File: config.mk
export PLATFORM = ihp-sg13g2
export DESIGN_NAME = led_pattern_sequencer
export DESIGN_NICKNAME = d
export VERILOG_FILES = /design/src/rtl/led_pkg.sv /design/src/rtl/led_prescaler.sv /design/src/rtl/led_pattern_sequencer.sv
export SDC_FILE = /design/constraint.sdc
export NUM_CORES = 1
export LEC_CHECK = 0
export BUFFER_PORTS_ARGS = -buffer_cell sg13g2_buf_2
export CAP_MARGIN = 15
export CORE_MARGIN = 17
export CORE_UTILIZATION = 44
export CTS_BUF_LIST = sg13g2_buf_8
export CTS_CLUSTER_SIZE = 6
export DETAILED_ROUTE_END_ITERATION = 7
export MAX_ROUTING_LAYER = Metal4
export SYNTH_ARGS = -nofsm -noshare
export SYNTH_HDL_FRONTEND = slang
export SYNTH_SLANG_ARGS = --single-unit
File: constraint.sdc
create_clock -name clk -period 2.1 [get_ports clk]
set_input_delay 0.105 -clock clk [delete_from_list [all_inputs] [get_ports clk]]
set_output_delay 0.105 -clock clk [all_outputs]
set_load 0.02 [all_outputs]
File: src/rtl/led_pkg.sv
// Shared types and constants for the LED/BNC indicator pattern sequencer.
package led_pkg;

  localparam int CODE_W = 4;
  localparam int IDX_W  = 3;

  typedef logic [CODE_W-1:0] code_t;

  typedef enum logic {
    STOPPED = 1'b0,
    RUNNING = 1'b1
  } seq_state_t;

  localparam code_t RESET_CODE_DEFAULT = 4'b1011;

  // Entry 0 holds the board's reset code; the rest form a walking-one pattern.
  function automatic code_t reset_entry(input logic [IDX_W-1:0] i, input code_t code0);
    code_t one;
    one = 4'b0001;
    if (i == '0) return code0;
    return one << i[1:0];
  endfunction

endpackage

File: src/rtl/led_prescaler.sv
// Free-running divider: pulses tick once every STEP_DIV enabled cycles.
module led_prescaler #(
  parameter int STEP_DIV = 50000000,
  parameter int DIV_W    = 27
) (
  input  logic clk,
  input  logic rst,
  input  logic en,
  input  logic clr,
  output logic tick
);

  localparam logic [DIV_W-1:0] LAST = DIV_W'(STEP_DIV - 1);

  logic [DIV_W-1:0] cnt;

  always_ff @(posedge clk) begin
    if (rst || clr) begin
      cnt <= '0;
    end else if (en) begin
      cnt <= (cnt == LAST) ? '0 : cnt + DIV_W'(1);
    end
  end

  // A clear wins over the wrap so a state change never also produces a step.
  assign tick = en && !clr && (cnt == LAST);

endmodule

File: src/rtl/led_pattern_sequencer.sv
// Programmable 8-entry indicator pattern table, stepped automatically or on command.
module led_pattern_sequencer
  import led_pkg::*;
#(
  parameter int    STEP_DIV   = 50000000,
  parameter int    DIV_W      = 27,
  parameter int    DEPTH      = 8,
  parameter code_t RESET_CODE = RESET_CODE_DEFAULT
) (
  input  logic             clk,
  input  logic             rst,
  input  logic             run,
  input  logic             step,
  input  logic [IDX_W-1:0] last_idx,
  input  logic             wr_en,
  input  logic [IDX_W-1:0] wr_addr,
  input  code_t            wr_data,
  output code_t            code,
  output logic [IDX_W-1:0] index,
  output logic             tick
);

  // Handshake: none. step and wr_en are single-cycle strobes sampled on every
  // rising clk edge; there is no ready/backpressure path.

  seq_state_t       state, state_next;
  logic             presc_en, presc_clr, presc_tick;
  logic             advance;
  logic [IDX_W-1:0] idx_next;
  code_t            pat_tbl [DEPTH];

  led_prescaler #(
    .STEP_DIV (STEP_DIV),
    .DIV_W    (DIV_W)
  ) u_prescaler (
    .clk  (clk),
    .rst  (rst),
    .en   (presc_en),
    .clr  (presc_clr),
    .tick (presc_tick)
  );

  always_ff @(posedge clk) begin
    if (rst) state <= STOPPED;
    else     state <= state_next;
  end

  always_comb begin
    state_next = state;
    case (state)
      STOPPED: if (run)  state_next = RUNNING;
      RUNNING: if (!run) state_next = STOPPED;
      default:           state_next = STOPPED;
    endcase
  end

  always_comb begin
    presc_en  = (state == RUNNING);
    presc_clr = (state_next != state);
    advance   = (state == STOPPED) ? step : presc_tick;
  end

  always_comb begin
    idx_next = index;
    if (advance) idx_next = (index >= last_idx) ? '0 : index + IDX_W'(1);
  end

  // code is read from the pre-write table, so a same-cycle write to the newly
  // selected entry shows up one cycle later.
  always_ff @(posedge clk) begin
    if (rst) begin
      index <= '0;
      tick  <= 1'b0;
      code  <= RESET_CODE;
      for (int i = 0; i < DEPTH; i++) pat_tbl[i] <= reset_entry(IDX_W'(i), RESET_CODE);
    end else begin
      index <= idx_next;
      tick  <= advance;
      code  <= pat_tbl[idx_next];
      if (wr_en) pat_tbl[wr_addr] <= wr_data;
    end
  end

endmodule

Word-level counts from Yosys, hierarchy flattened --
Memory sizes are Yosys's and may differ from the RTL's. A register that Yosys moved wholly into a read port is not among the register bits. Index checks and enable logic that the tools add are counted.
Cells by class: $add $sub $neg 2, order comparisons 1, eq/ne operators 2, mux-type cells 13, reduce and logical (&&, ||, !) cells 5
Operators by type and width (number):
- $add 27x1->27 const B | 1
- $eq 27x26->1 const B | 1
- $mux 27 | 1
- $mux 3 | 3
- $mux 1 | 8
- $mux 4 | 1
- $reduce_or 4->1 | 1
- $add 3x1->3 const B | 1
- $ge 3x3->1 | 1
- $logic_and 1x1->1 | 2
- $logic_not 1->1 | 1
- $logic_or 1x1->1 | 1
- $ne 1x1->1 | 1
Storage, ports and cells: bits in registers 32, memory bits (writable) 32, output and inout port bits 8, memories kept 1
Memories:
- pat_tbl | words 8, bits a word 4, rd ports 1, clocked after Yosys merged registers in 1, wr ports 8, RTL line led_pattern_sequencer.sv:30 | code_t pat_tbl [DEPTH];

Logic depth before layout (Yosys ltp) --
Gate-level depths: netlist of run 1.
word-level depth 7, gate-level depth with buffers 12

Hierarchy --
A second synthesis of run 1 with hierarchy kept.
Second synthesis, totals: cells, all modules 364, area, all modules 6430.2 um^2
By module, submodules not included:
- led_pattern_sequencer | instances 1, cells an instance 225, area an instance 3920.9 um^2
- led_prescaler | instances 1, cells an instance 139, area an instance 2509.3 um^2

Worst setup path before layout of run 1 --
No wires, ideal clock.
path type reg2reg, start point register u_prescaler.cnt[11], end point register code[1], read port of pat_tbl, setup time 0.120 ns, arrival time 1.593 ns, data required time 1.980 ns, setup slack 0.387 ns, cell stages (with the launch flop) 13, buffers on the path 4, clock period less this slack 1.713 ns, cell sequence dfrbpq_1 -> buf_8 -> nor4_2 -> nand4_1 -> or4_1 -> buf_4 -> a21oi_2 -> or2_1 -> buf_8 -> buf_16 -> mux2_1 -> a22oi_1 -> and4_1
On the way: longest elaborated chain between the ends 4
RTL lines:
- start, declared | RTL line led_prescaler.sv:15 | logic [DIV_W-1:0] cnt;
- start signal, assigned | RTL line led_prescaler.sv:21 | cnt <= (cnt == LAST) ? '0 : cnt + DIV_W'(1);
- $eq 27x26->1 | RTL line led_prescaler.sv:26 | assign tick = en && !clr && (cnt == LAST);
- $logic_and 1x1->1 | RTL line led_prescaler.sv:26
- $mux 1 | RTL line led_pattern_sequencer.sv:60 | advance = (state == STOPPED) ? step : presc_tick;
- $mux 3 | RTL line led_pattern_sequencer.sv:65 | if (advance) idx_next = (index >= last_idx) ? '0 : index + IDX_W'(1);
- end, declared | RTL line led_pattern_sequencer.sv:18 | output code_t code,
No other way between the ends. A chain may end at the register's enable or synchronous reset.

Final worst setup path of run 1 --
start point register u_prescaler.cnt[11], end point register code[3], read port of pat_tbl
The elaborated chain is that of the path after synthesis.

==> results of run 1 <==
state kept, by name, summed over array words and instances (netlist names):
register and count:
index 3, u_prescaler.cnt 27, presc_en 1, tick 1
pat_tbl 32, code 4
per-stage QoR:
step           instance area (sq um)  std cells
5_1_grt                         7910        542
2_1_floorplan                   7490        500
3_5_place_dp                    7440        513
4_1_cts                         7910        542
3_3_place_gp                    7440        513
6_report                        7910        542
layout make-up:
type | count | area [sq um]
Fill cell | 868 | 7300
Sequential cell | 68 | 3330
Multi-Input combinational cell | 308 | 3130
Tie cell | 68 | 494
Clock buffer | 17 | 401
Timing Repair Buffer | 38 | 318
Inverter | 31 | 169
Clock inverter | 12 | 65.3
synth_stat cells (all sizes together):
master / n
dfrbpq: 68
nor2: 47
nor3: 38
nand2: 34
inv: 31
o21ai: 27
buf: 25
a21o: 16
xor2: 16
a21oi: 14
nor2b: 14
nand3: 13
a22oi: 12
and2: 12
nand4: 11
nor4: 9
xnor2: 9
a221oi: 7
mux2: 7
nand2b: 7
and4: 6
or2: 4
and3: 2
nand3b: 1
or3: 1
or4: 1
tiehi: 1
cells by family (layout without fill, tap and decap cells):
group | count (synthesis) | count (layout) | synth area share (%)
and+or+nand+nor | 200 | 200 | 26.0
other | 1 | 68 | 0.104
xor gates and xnor gates | 25 | 25 | 5.18
buffers and inverters | 56 | 98 | 7.66
DFF | 68 | 68 | 47.5
muxes | 7 | 7 | 1.81
AOI/OAI and AO/OA | 76 | 76 | 11.7
layout by cell type (no fill, tap or decap), types with 13 or more instances in the layout:
| cell | Yosys | layout |
|---|---|---|
| dfrbpq_1 | 68 | 68 |
| tiehi | 1 | 68 |
| nor2_1 | 46 | 46 |
| inv_1 | 31 | 43 |
| nor3_1 | 36 | 36 |
| nand2_1 | 34 | 34 |
| o21ai_1 | 27 | 27 |
| buf_2 | 2 | 23 |
| buf_8 | 8 | 17 |
| xor2_1 | 16 | 16 |
| a21o_1 | 15 | 15 |
| buf_1 | 12 | 15 |
| nand3_1 | 13 | 13 |
| nor2b_1 | 13 | 13 |
routing by layer:
| layer | part of all wire [%] | GRT usage (%) | up-vias |
|---|---|---|---|
| Metal1 | - | - | 1680 |
| Metal2 | 46 | 14.8 | 1404 |
| Metal3 | 50 | 11.9 | 66 |
| Metal4 | 3.8 | 0.141 | 0 |
| Metal5 | 0 | - | - |
power by group through the flow:
| stage | clock [mW] | combinational (mW) | sequential, mW |
|---|---|---|---|
| after floorplan | 0 | 0.110 | 1.79 |
| after global placement | 0 | 0.149 | 1.79 |
| after detailed placement | 0 | 0.149 | 1.79 |
| after CTS | 0.995 | 0.150 | 1.77 |
| after global routing | 1.06 | 0.170 | 1.77 |
| final | 0.972 | 0.151 | 1.77 |
final timing paths:
check / end / slack, ns / cells after the start
worst max register to register: code[3]$_SDFF_PP1_ / 0.16 / 9
worst max-delay path: code[3]$_SDFF_PP1_ / 0.16 / 9
worst min register to register: pat_tbl[4][2]$_SDFFCE_PN0P_ / 0.30 / 2
worst min-delay path: presc_en$_SDFF_PP0_ / 0.05 / 2
repair_timing:
action | in CTS | in global routing
setup endpoints to repair | 0 | 3
setup buffers | 0 | 0
resized for setup | 0 | 1
==> impl_metrics.py, run 1 <==
metrics = {
    "outcome": {
        "status": "finished with violations",
        "violations": "fanout limit",
    },
    "place": {
        "io_buffers": 22,
        "gp_congestion": 0.616,
        "hpwlAfterDp_um": 9160,
        "post-place-ws_ns": 0.107,
    },
    "global_routing": {
        "antenna_found_initial": 0,
        "grt.total_usage_pct": 9.22,
        "grt_overflow": 0,
        "grt_pass1_vias": 3261,
        "grt_pass1_wl_um": 19600,
        "grt_max_degree": 17,
    },
    "critical_path": {
        "cp_slowest_stage_delay_ns": 0.32,
        "critPathBufInv": 1,
        "crit_path_end_kind": "register",
        "crit_slowest_cell": "or4_1",
        "required_ns": 2.20,
        "crit_family": "simple AND/OR/NAND/NOR gates",
        "r2r-start": "u_prescaler.cnt[11]$_SDFFE_PP0P_",
        "crit_arrival_ns": 2.05,
        "start_kind": "register",
        "path_cells": "nor4_2 -> nand4_1 -> or4_1 -> a21oi_2 -> or2_2 -> buf_2 -> mux2_1 -> a22oi_1 -> and4_1",
        "worstSetupPathType": "register to register",
        "critPathMaxFanout": 8,
        "startpoint": "u_prescaler.cnt[11]$_SDFFE_PP0P_",
    },
    "detailed_routing": {
        "wl_per_cell_um": 22.0,
        "num_vias": 3150,
        "drt-pass1-iter-count": 4,
        "drc_errors": 0,
        "wirelength_um": 11900,
        "detail-route-antenna-nets": 0,
        "via_per_inst": 5.81,
        "route.metal4.wl_um": 454,
        "drt-metal2-wl_um": 5460,
        "route.metal3.wl_um": 6010,
        "dr.first_iter.drc_count": 190,
    },
    "die": {
        "ios": 23,
        "core.rowCount": 32,
        "start_util_pct": 46.1,
        "dieArea_sq_um": 25700,
        "nWellTaps": 0,
        "die_x_um": 160,
        "design.core.area_sq_um": 15200,
        "die_y_um": 160,
    },
    "sta": {
        "worstMarginPinSlew_ns": 0.554,
        "drv_slew": 0,
        "drv_fanout": 1,
        "slew_headroom_pct": 77.9,
        "rsz0062_at_grt": "no",
        "skew_ns": 0.00368,
        "period_minus_slack_ns": 1.94,
        "setup_tns_ns": 0,
        "hold_violations": 0,
        "holdWs_ns": 0.0484,
        "fin_crit_sh_pct": 92.6,
        "setup_viol": 0,
        "fmax_mhz": 514,
        "timing.final.ws_setup_ns": 0.156,
    },
    "hold_path": {
        "hold_start": "rst",
        "hold_path_class": "primary input to register",
    },
    "power": {
        "powerDensity_nw_per_um2": 366,
        "total_power_mw": 2.89,
        "p_clk_share_pct": 33.6,
        "p_int_mw": 2.42,
        "pwr-share-comb_pct": 5.2,
        "p_leak_nw": 488,
        "peakVddDrop_mv": 6.14,
        "switchingPower_uw": 475,
        "seqPwrFrac_pct": 61.2,
        "swShare_pct": 16.4,
    },
    "cts": {
        "clock_path_buffers": 2,
        "cts_num_sinks": 68,
        "cts_made_buffers": 17,
        "htreeDepth": 4,
        "cts_hold_buf": 0,
        "clock_latency_ns": 0.22,
        "cts_tree": "done",
        "path_clk_slew_ns": 0.03,
        "cts_root_buffer": "buf_8",
    },
    "final_layout": {
        "diodes": 0,
        "drive_above_1_share_pct": 10.1,
        "fin_nets": 547,
        "areaGrowthSynthToFinish_pct": 12.9,
        "final_util_pct": 52.0,
    },
    "logic_synthesis": {
        "syn_inst": 433,
        "avgSynthCellArea_sq_um": 16.2,
        "yosys.cell_types.count": 40,
        "ys_seq_area_share_pct": 47.5,
        "synth_area_sq_um": 7010,
        "yosys-top-cells-area": "dfrbpq_1 (48%), nor2_1 (4.8%), nor3_1 (4.7%), nand2_1 (3.5%), o21ai_1 (3.5%)",
        "yosysTopAreaCell": "dfrbpq_1",
        "ys.warnings.count": 1,
        "synth_seq_cells": 68,
        "synth_top_area_share_pct": 47.5,
    },
    "run": {
        "max_cap_viol_count": 0,
    },
}
No activity file was read; power rests on OpenSTA's default activity.
==> inputs of run 2 (changes only) <==
--- a/config.mk
+++ b/config.mk
@@ -13,6 +13,7 @@
 export CTS_CLUSTER_SIZE = 6
 export DETAILED_ROUTE_END_ITERATION = 7
 export MAX_ROUTING_LAYER = Metal4
+export PLACE_DENSITY = 0.74
 export SYNTH_ARGS = -nofsm -noshare
 export SYNTH_HDL_FRONTEND = slang
 export SYNTH_SLANG_ARGS = --single-unit
==> impl_metrics.py, run 2 (synthesis results as in run 1) <==
metrics = {
    "outcome": {
        "status": "finished with violations",
        "violations": "fanout limit",
    },
    "die": {
        "ios": 23,
        "die_x_um": 160,
        "core.rowCount": 32,
        "dieArea_sq_um": 25700,
        "start_util_pct": 46.1,
        "design.core.area_sq_um": 15200,
        "nWellTaps": 0,
        "die_y_um": 160,
    },
    "final_layout": {
        "largest_register_ffs": 32,
        "top_regs": "pat_tbl: 32 flops, u_prescaler.cnt: 27 flops, code: 4 flops",
        "final_util_pct": 52.0,
        "drive_above_1_share_pct": 9.94,
        "areaGrowthSynthToFinish_pct": 13.0,
        "largest_register": "pat_tbl",
        "diodes": 0,
        "layout_common_cells": "dfrbpq_1 (68), tiehi (68), nor2_1 (46)",
        "fin_nets": 548,
    },
    "critical_path": {
        "crit_path_end_kind": "register",
        "worstSetupPathType": "register to register",
        "ff2ff_setup_slack_ns": 0.16,
        "critPathBufInv": 2,
        "startpoint": "u_prescaler.cnt[11]$_SDFFE_PP0P_",
        "start_kind": "register",
        "reg2regPathDepth": 10,
        "path_depth": 10,
        "r2r-start": "u_prescaler.cnt[11]$_SDFFE_PP0P_",
        "required_ns": 2.21,
        "crit_arrival_ns": 2.05,
        "crit_family": "simple AND/OR/NAND/NOR gates",
        "cp_slowest_stage_delay_ns": 0.32,
        "cp-endpoint": "code[1]$_SDFF_PP1_",
        "path_cells": "nor4_2 -> nand4_1 -> or4_1 -> a21oi_2 -> or2_1 -> buf_2 -> buf_1 -> nor4_1 -> o21ai_1 -> and4_1",
        "crit_slowest_cell": "or4_1",
        "critPathMaxFanout": 8,
        "rr_endpoint": "code[1]$_SDFF_PP1_",
    },
    "global_routing": {
        "grt_pass1_wl_um": 20400,
        "grt_overflow": 0,
        "grt_max_degree": 17,
        "antenna_found_initial": 0,
        "grt_pass1_vias": 3379,
        "grt.total_usage_pct": 9.51,
    },
    "sta": {
        "period_minus_slack_ns": 1.94,
        "fmax_mhz": 515,
        "skew_ns": 0.00404,
        "worstMarginPinSlew_ns": 0.535,
        "setup_tns_ns": 0,
        "drv_slew": 0,
        "setup_viol": 0,
        "rsz0062_at_grt": "no",
        "hold_violations": 0,
        "slew_headroom_pct": 78.7,
        "fin_crit_sh_pct": 92.4,
        "drv_fanout": 1,
    },
    "detailed_routing": {
        "dr.first_iter.drc_count": 199,
        "wirelength_um": 12100,
        "drc_errors": 0,
        "drt-pass1-iter-count": 4,
        "detail-route-antenna-nets": 0,
        "wl_per_cell_um": 22.2,
        "via_per_inst": 5.88,
        "num_vias": 3191,
    },
    "power": {
        "p_int_mw": 2.42,
        "p_clk_share_pct": 33.4,
        "p_leak_nw": 487,
        "swShare_pct": 16.3,
        "peakVddDrop_mv": 3.46,
        "total_power_mw": 2.89,
        "switchingPower_uw": 470,
        "powerDensity_nw_per_um2": 365,
        "pwr-share-comb_pct": 5.3,
        "seqPwrFrac_pct": 61.3,
    },
    "cts": {
        "htreeDepth": 4,
        "cts_num_sinks": 68,
        "cts_hold_buf": 0,
        "clock_latency_ns": 0.22,
        "cts_made_buffers": 17,
        "cts_root_buffer": "buf_8",
        "cts_tree": "done",
        "path_clk_slew_ns": 0.03,
        "clock_path_buffers": 2,
    },
    "place": {
        "gp_congestion": 0.602,
        "hpwlAfterDp_um": 9390,
        "io_buffers": 22,
    },
    "run": {
        "max_cap_viol_count": 0,
    },
    "hold_path": {
        "hold_path_class": "primary input to register",
    },
}
[run 2: repair_timing]
action / 4_1_cts / 5_1_grt
setup buffers: 0 / 1
resized for setup: 0 / 0
endpoints found under the setup margin: 0 / 1
[run 2: worst min path at each step]
| stage | start | to | slack (ns) | cells past startpoint |
|---|---|---|---|---|
| after floorplan | run | presc_en$_SDFF_PP0_ | 0.20 | 1 |
| after global placement | pat_tbl[1][2]$_SDFFCE_PN0P_ | pat_tbl[1][2]$_SDFFCE_PN0P_ | 0.30 | 2 |
| after detailed placement | run | presc_en$_SDFF_PP0_ | 0.30 | 2 |
| after CTS | run | presc_en$_SDFF_PP0_ | 0.07 | 2 |
| after global routing | run | presc_en$_SDFF_PP0_ | 0.07 | 2 |
| final | run | presc_en$_SDFF_PP0_ | 0.07 | 2 |
[run 2: final cells by class]
cell class	count	area [sq um]
multi-input cells	308	3130
inverters	31	169
repair buffers	39	325
clock inverters	12	65.3
fillers	879	7300
clock buffers	17	401
flip-flops and latches	68	3330
tie cells	68	494
[run 2: worst register-to-register path, delay by kind of cell, from the launching register on]
family                 cells  stage delay [ns]
buffers and inverters      2             0.29
and+or+nand+nor            6             1.05
AOI/OAI and AO/OA          2             0.25
DFF                        1             0.22
[run 2: power groups by stage]
stage / clock network [mW] / logic, mW / registers [mW]
6_report: 0.964 / 0.154 / 1.77
5_1_grt: 1.05 / 0.174 / 1.77
4_1_cts: 0.981 / 0.153 / 1.77
3_5_place_dp: 0 / 0.152 / 1.79
3_3_place_gp: 0 / 0.148 / 1.78
2_1_floorplan: 0 / 0.110 / 1.79
[run 2: through the flow]
stage | setup WS (ns) | std cells | hold slack (ns) | cell area, sq um
final | 0.159 | 543 | 0.0731 | 7920
after global routing | 0.0270 | 543 | 0.0664 | 7920
after floorplan | 0.387 | 500 | 0.195 | 7490
after CTS | 0.165 | 542 | 0.0651 | 7910
after global placement | 0.236 | 513 | 0.297 | 7440
after detailed placement | 0.177 | 513 | 0.301 | 7440
[run 2: routing by layer]
layer   up-vias  track usage [%]  wire, um
Metal1     1684                -         -
Metal2     1411             16.5      5930
Metal3       96             11.4      5610
Metal4        0                0       526
Metal5        -                -         0
==> inputs of run 3 (changes only) <==
==> constraint.sdc (replaced) <==
create_clock -name clk -period 1.8 [get_ports clk]
set_input_delay 0.09 -clock clk [delete_from_list [all_inputs] [get_ports clk]]
set_output_delay 0.09 -clock clk [all_outputs]
set_load 0.02 [all_outputs]
==> impl_metrics.py, run 3 (synthesis results as in run 1) <==
metrics = {
    "critical_path": {
        "critPathMaxFanout": 7,
        "cpMostUsedCell": "buf_8",
        "cp_slowest_stage_delay_ns": 0.32,
        "required_ns": 1.91,
        "ff2ff_setup_slack_ns": 0.07,
        "r2r-start": "u_prescaler.cnt[10]$_SDFFE_PP0P_",
        "crit_slowest_cell": "or4_1",
        "crit_arrival_ns": 1.84,
        "rr_endpoint": "code[3]$_SDFF_PP1_",
        "crit_path_end_kind": "register",
        "start_kind": "register",
        "worstSetupPathType": "register to register",
        "reg2regPathDepth": 10,
        "path_cells": "nor4_2 -> nand4_1 -> or4_1 -> a21oi_2 -> or2_2 -> buf_8 -> buf_8 -> mux2_1 -> a22oi_1 -> and4_1",
    },
    "final_layout": {
        "final_common_cell": "tiehi",
        "top_regs": "pat_tbl: 32 flops, u_prescaler.cnt: 27 flops, code: 4 flops",
        "fin_nets": 571,
        "areaGrowthSynthToFinish_pct": 16.1,
        "largest_register_ffs": 32,
        "largest_register": "pat_tbl",
        "final_util_pct": 53.5,
        "layout_common_cells": "tiehi (68), dfrbpq_1 (64), nor2_1 (46)",
        "drive_above_1_share_pct": 11.3,
        "final_area_sq_um": 8130,
        "diodes": 0,
    },
    "hold_path": {
        "hold_path_class": "primary input to register",
        "hold_depth": 2,
        "holdPathEnd": "presc_en$_SDFF_PP0_",
        "hold_start": "run",
    },
    "sta": {
        "period_minus_slack_ns": 1.73,
        "hold_violations": 0,
        "skew_ns": 0.00401,
        "timing.final.ws_setup_ns": 0.0696,
        "holdWs_ns": 0.0517,
        "drv_slew": 0,
        "drv_fanout": 1,
        "slew_headroom_pct": 79.1,
        "fin_crit_sh_pct": 96.1,
        "worstMarginPinSlew_ns": 0.525,
        "setup_viol": 0,
        "fmax_mhz": 578,
    },
    "global_routing": {
        "grt_pass1_wl_um": 20300,
        "grt_pass1_vias": 3417,
        "grt_max_degree": 17,
        "grt.total_usage_pct": 9.48,
        "antenna_found_initial": 0,
        "grt_overflow": 0,
    },
    "cts": {
        "cts_root_buffer": "buf_8",
        "cts_made_buffers": 17,
        "cts_hold_buf": 0,
        "cts_num_sinks": 68,
        "htreeDepth": 4,
        "path_clk_slew_ns": 0.03,
        "cts_tree": "done",
        "clock_path_buffers": 2,
        "clock_latency_ns": 0.22,
    },
    "die": {
        "ios": 23,
        "start_util_pct": 46.1,
        "core.rowCount": 32,
        "nWellTaps": 0,
        "die_y_um": 160,
        "die_x_um": 160,
        "design.core.area_sq_um": 15200,
        "dieArea_sq_um": 25700,
    },
    "place": {
        "dpl_cell_area_sq_um": 7580,
        "gp_congestion": 0.606,
        "io_buffers": 22,
        "hpwlAfterDp_um": 9560,
        "post-place-ws_ns": 0.00642,
    },
    "power": {
        "swShare_pct": 16.7,
        "p_clk_share_pct": 33.7,
        "powerDensity_nw_per_um2": 417,
        "seqPwrFrac_pct": 60.9,
        "pwr-share-comb_pct": 5.4,
        "total_power_mw": 3.39,
        "p_leak_nw": 478,
        "p_int_mw": 2.82,
        "peakVddDrop_mv": 3.80,
        "switchingPower_uw": 567,
    },
    "detailed_routing": {
        "drt-pass1-iter-count": 4,
        "num_vias": 3268,
        "via_per_inst": 5.77,
        "drc_errors": 0,
        "wl_per_cell_um": 22.0,
        "dr.first_iter.drc_count": 230,
        "detail-route-antenna-nets": 0,
        "wirelength_um": 12400,
    },
    "outcome": {
        "status": "finished with violations",
        "violations": "fanout limit",
    },
    "run": {
        "max_cap_viol_count": 0,
    },
}
run 3: changes by cell type in the layout (fill, tap and decap cells not counted):
cell / previous run / this run
buf_1: 16 / 35
dfrbpq_1: 68 / 64
dfrbpq_2: 0 / 4
buf_2: 23 / 25
buf_8: 17 / 19
nor2b_1: 13 / 12
nor2b_2: 1 / 2
or2_1: 3 / 2
or2_2: 1 / 2
run 3: how the worst max path moves through the flow:
stage | startpoint | endpoint | slack [ns] | cells past startpoint
CTS | u_prescaler.cnt[10]$_SDFFE_PP0P_ | code[2]$_SDFF_PP0_ | 0.001 | 10
global route | u_prescaler.cnt[10]$_SDFFE_PP0P_ | code[3]$_SDFF_PP1_ | -0.01 | 10
global placement | u_prescaler.cnt[10]$_SDFFE_PP0P_ | code[2]$_SDFF_PP0_ | 0.1 | 10
floorplan | u_prescaler.cnt[11]$_SDFFE_PP0P_ | code[1]$_SDFF_PP1_ | 0.09 | 12
finish | u_prescaler.cnt[10]$_SDFFE_PP0P_ | code[3]$_SDFF_PP1_ | 0.07 | 10
detailed placement | u_prescaler.cnt[10]$_SDFFE_PP0P_ | code[2]$_SDFF_PP0_ | 0.006 | 10
run 3: cell type report:
type / instances / area (sq um)
clock buffers: 17 / 401
multi-input cells: 308 / 3140
inverters: 31 / 169
flip-flops and latches: 68 / 3340
repair buffers: 62 / 528
tie cells: 68 / 494
fillers: 856 / 7080
clock inverters: 12 / 65.3
run 3: repair_timing:
action | CTS | global route
endpoints found under the setup margin | 1 | 4
setup buffers | 0 | 7
pin swaps | 0 | 14
resized for setup | 1 | 8
run 3: power groups by stage:
stage                     registers (mW)  clock network, mW  logic [mW]
final                               2.07               1.14       0.183
after global routing                2.07               1.23       0.205
after CTS                           2.07               1.17       0.179
after detailed placement            2.08                  0       0.178
after global placement              2.08                  0       0.175
after floorplan                     2.09                  0       0.129
run 3: per-layer routing:
layer	wire (um)	track usage [%]	share of wire, %
Metal3	5800	11.7	47
Metal4	339	0	2.7
Metal2	6310	16.1	51
Metal5	0	-	0
run 3: worst max-delay path: cells and delay by family (launching register included):
kind | cells | cell delay [ns]
compound gates | 2 | 0.19
mux | 1 | 0.16
buf+inv | 2 | 0.16
flops | 1 | 0.20
simple gates | 5 | 0.90
run 3: stage by stage:
stage	TNS [ns]	cells
floorplan	0	500
global placement	0	530
detailed placement	0	530
CTS	0	559
global route	-0.0335	566
finish	0	566
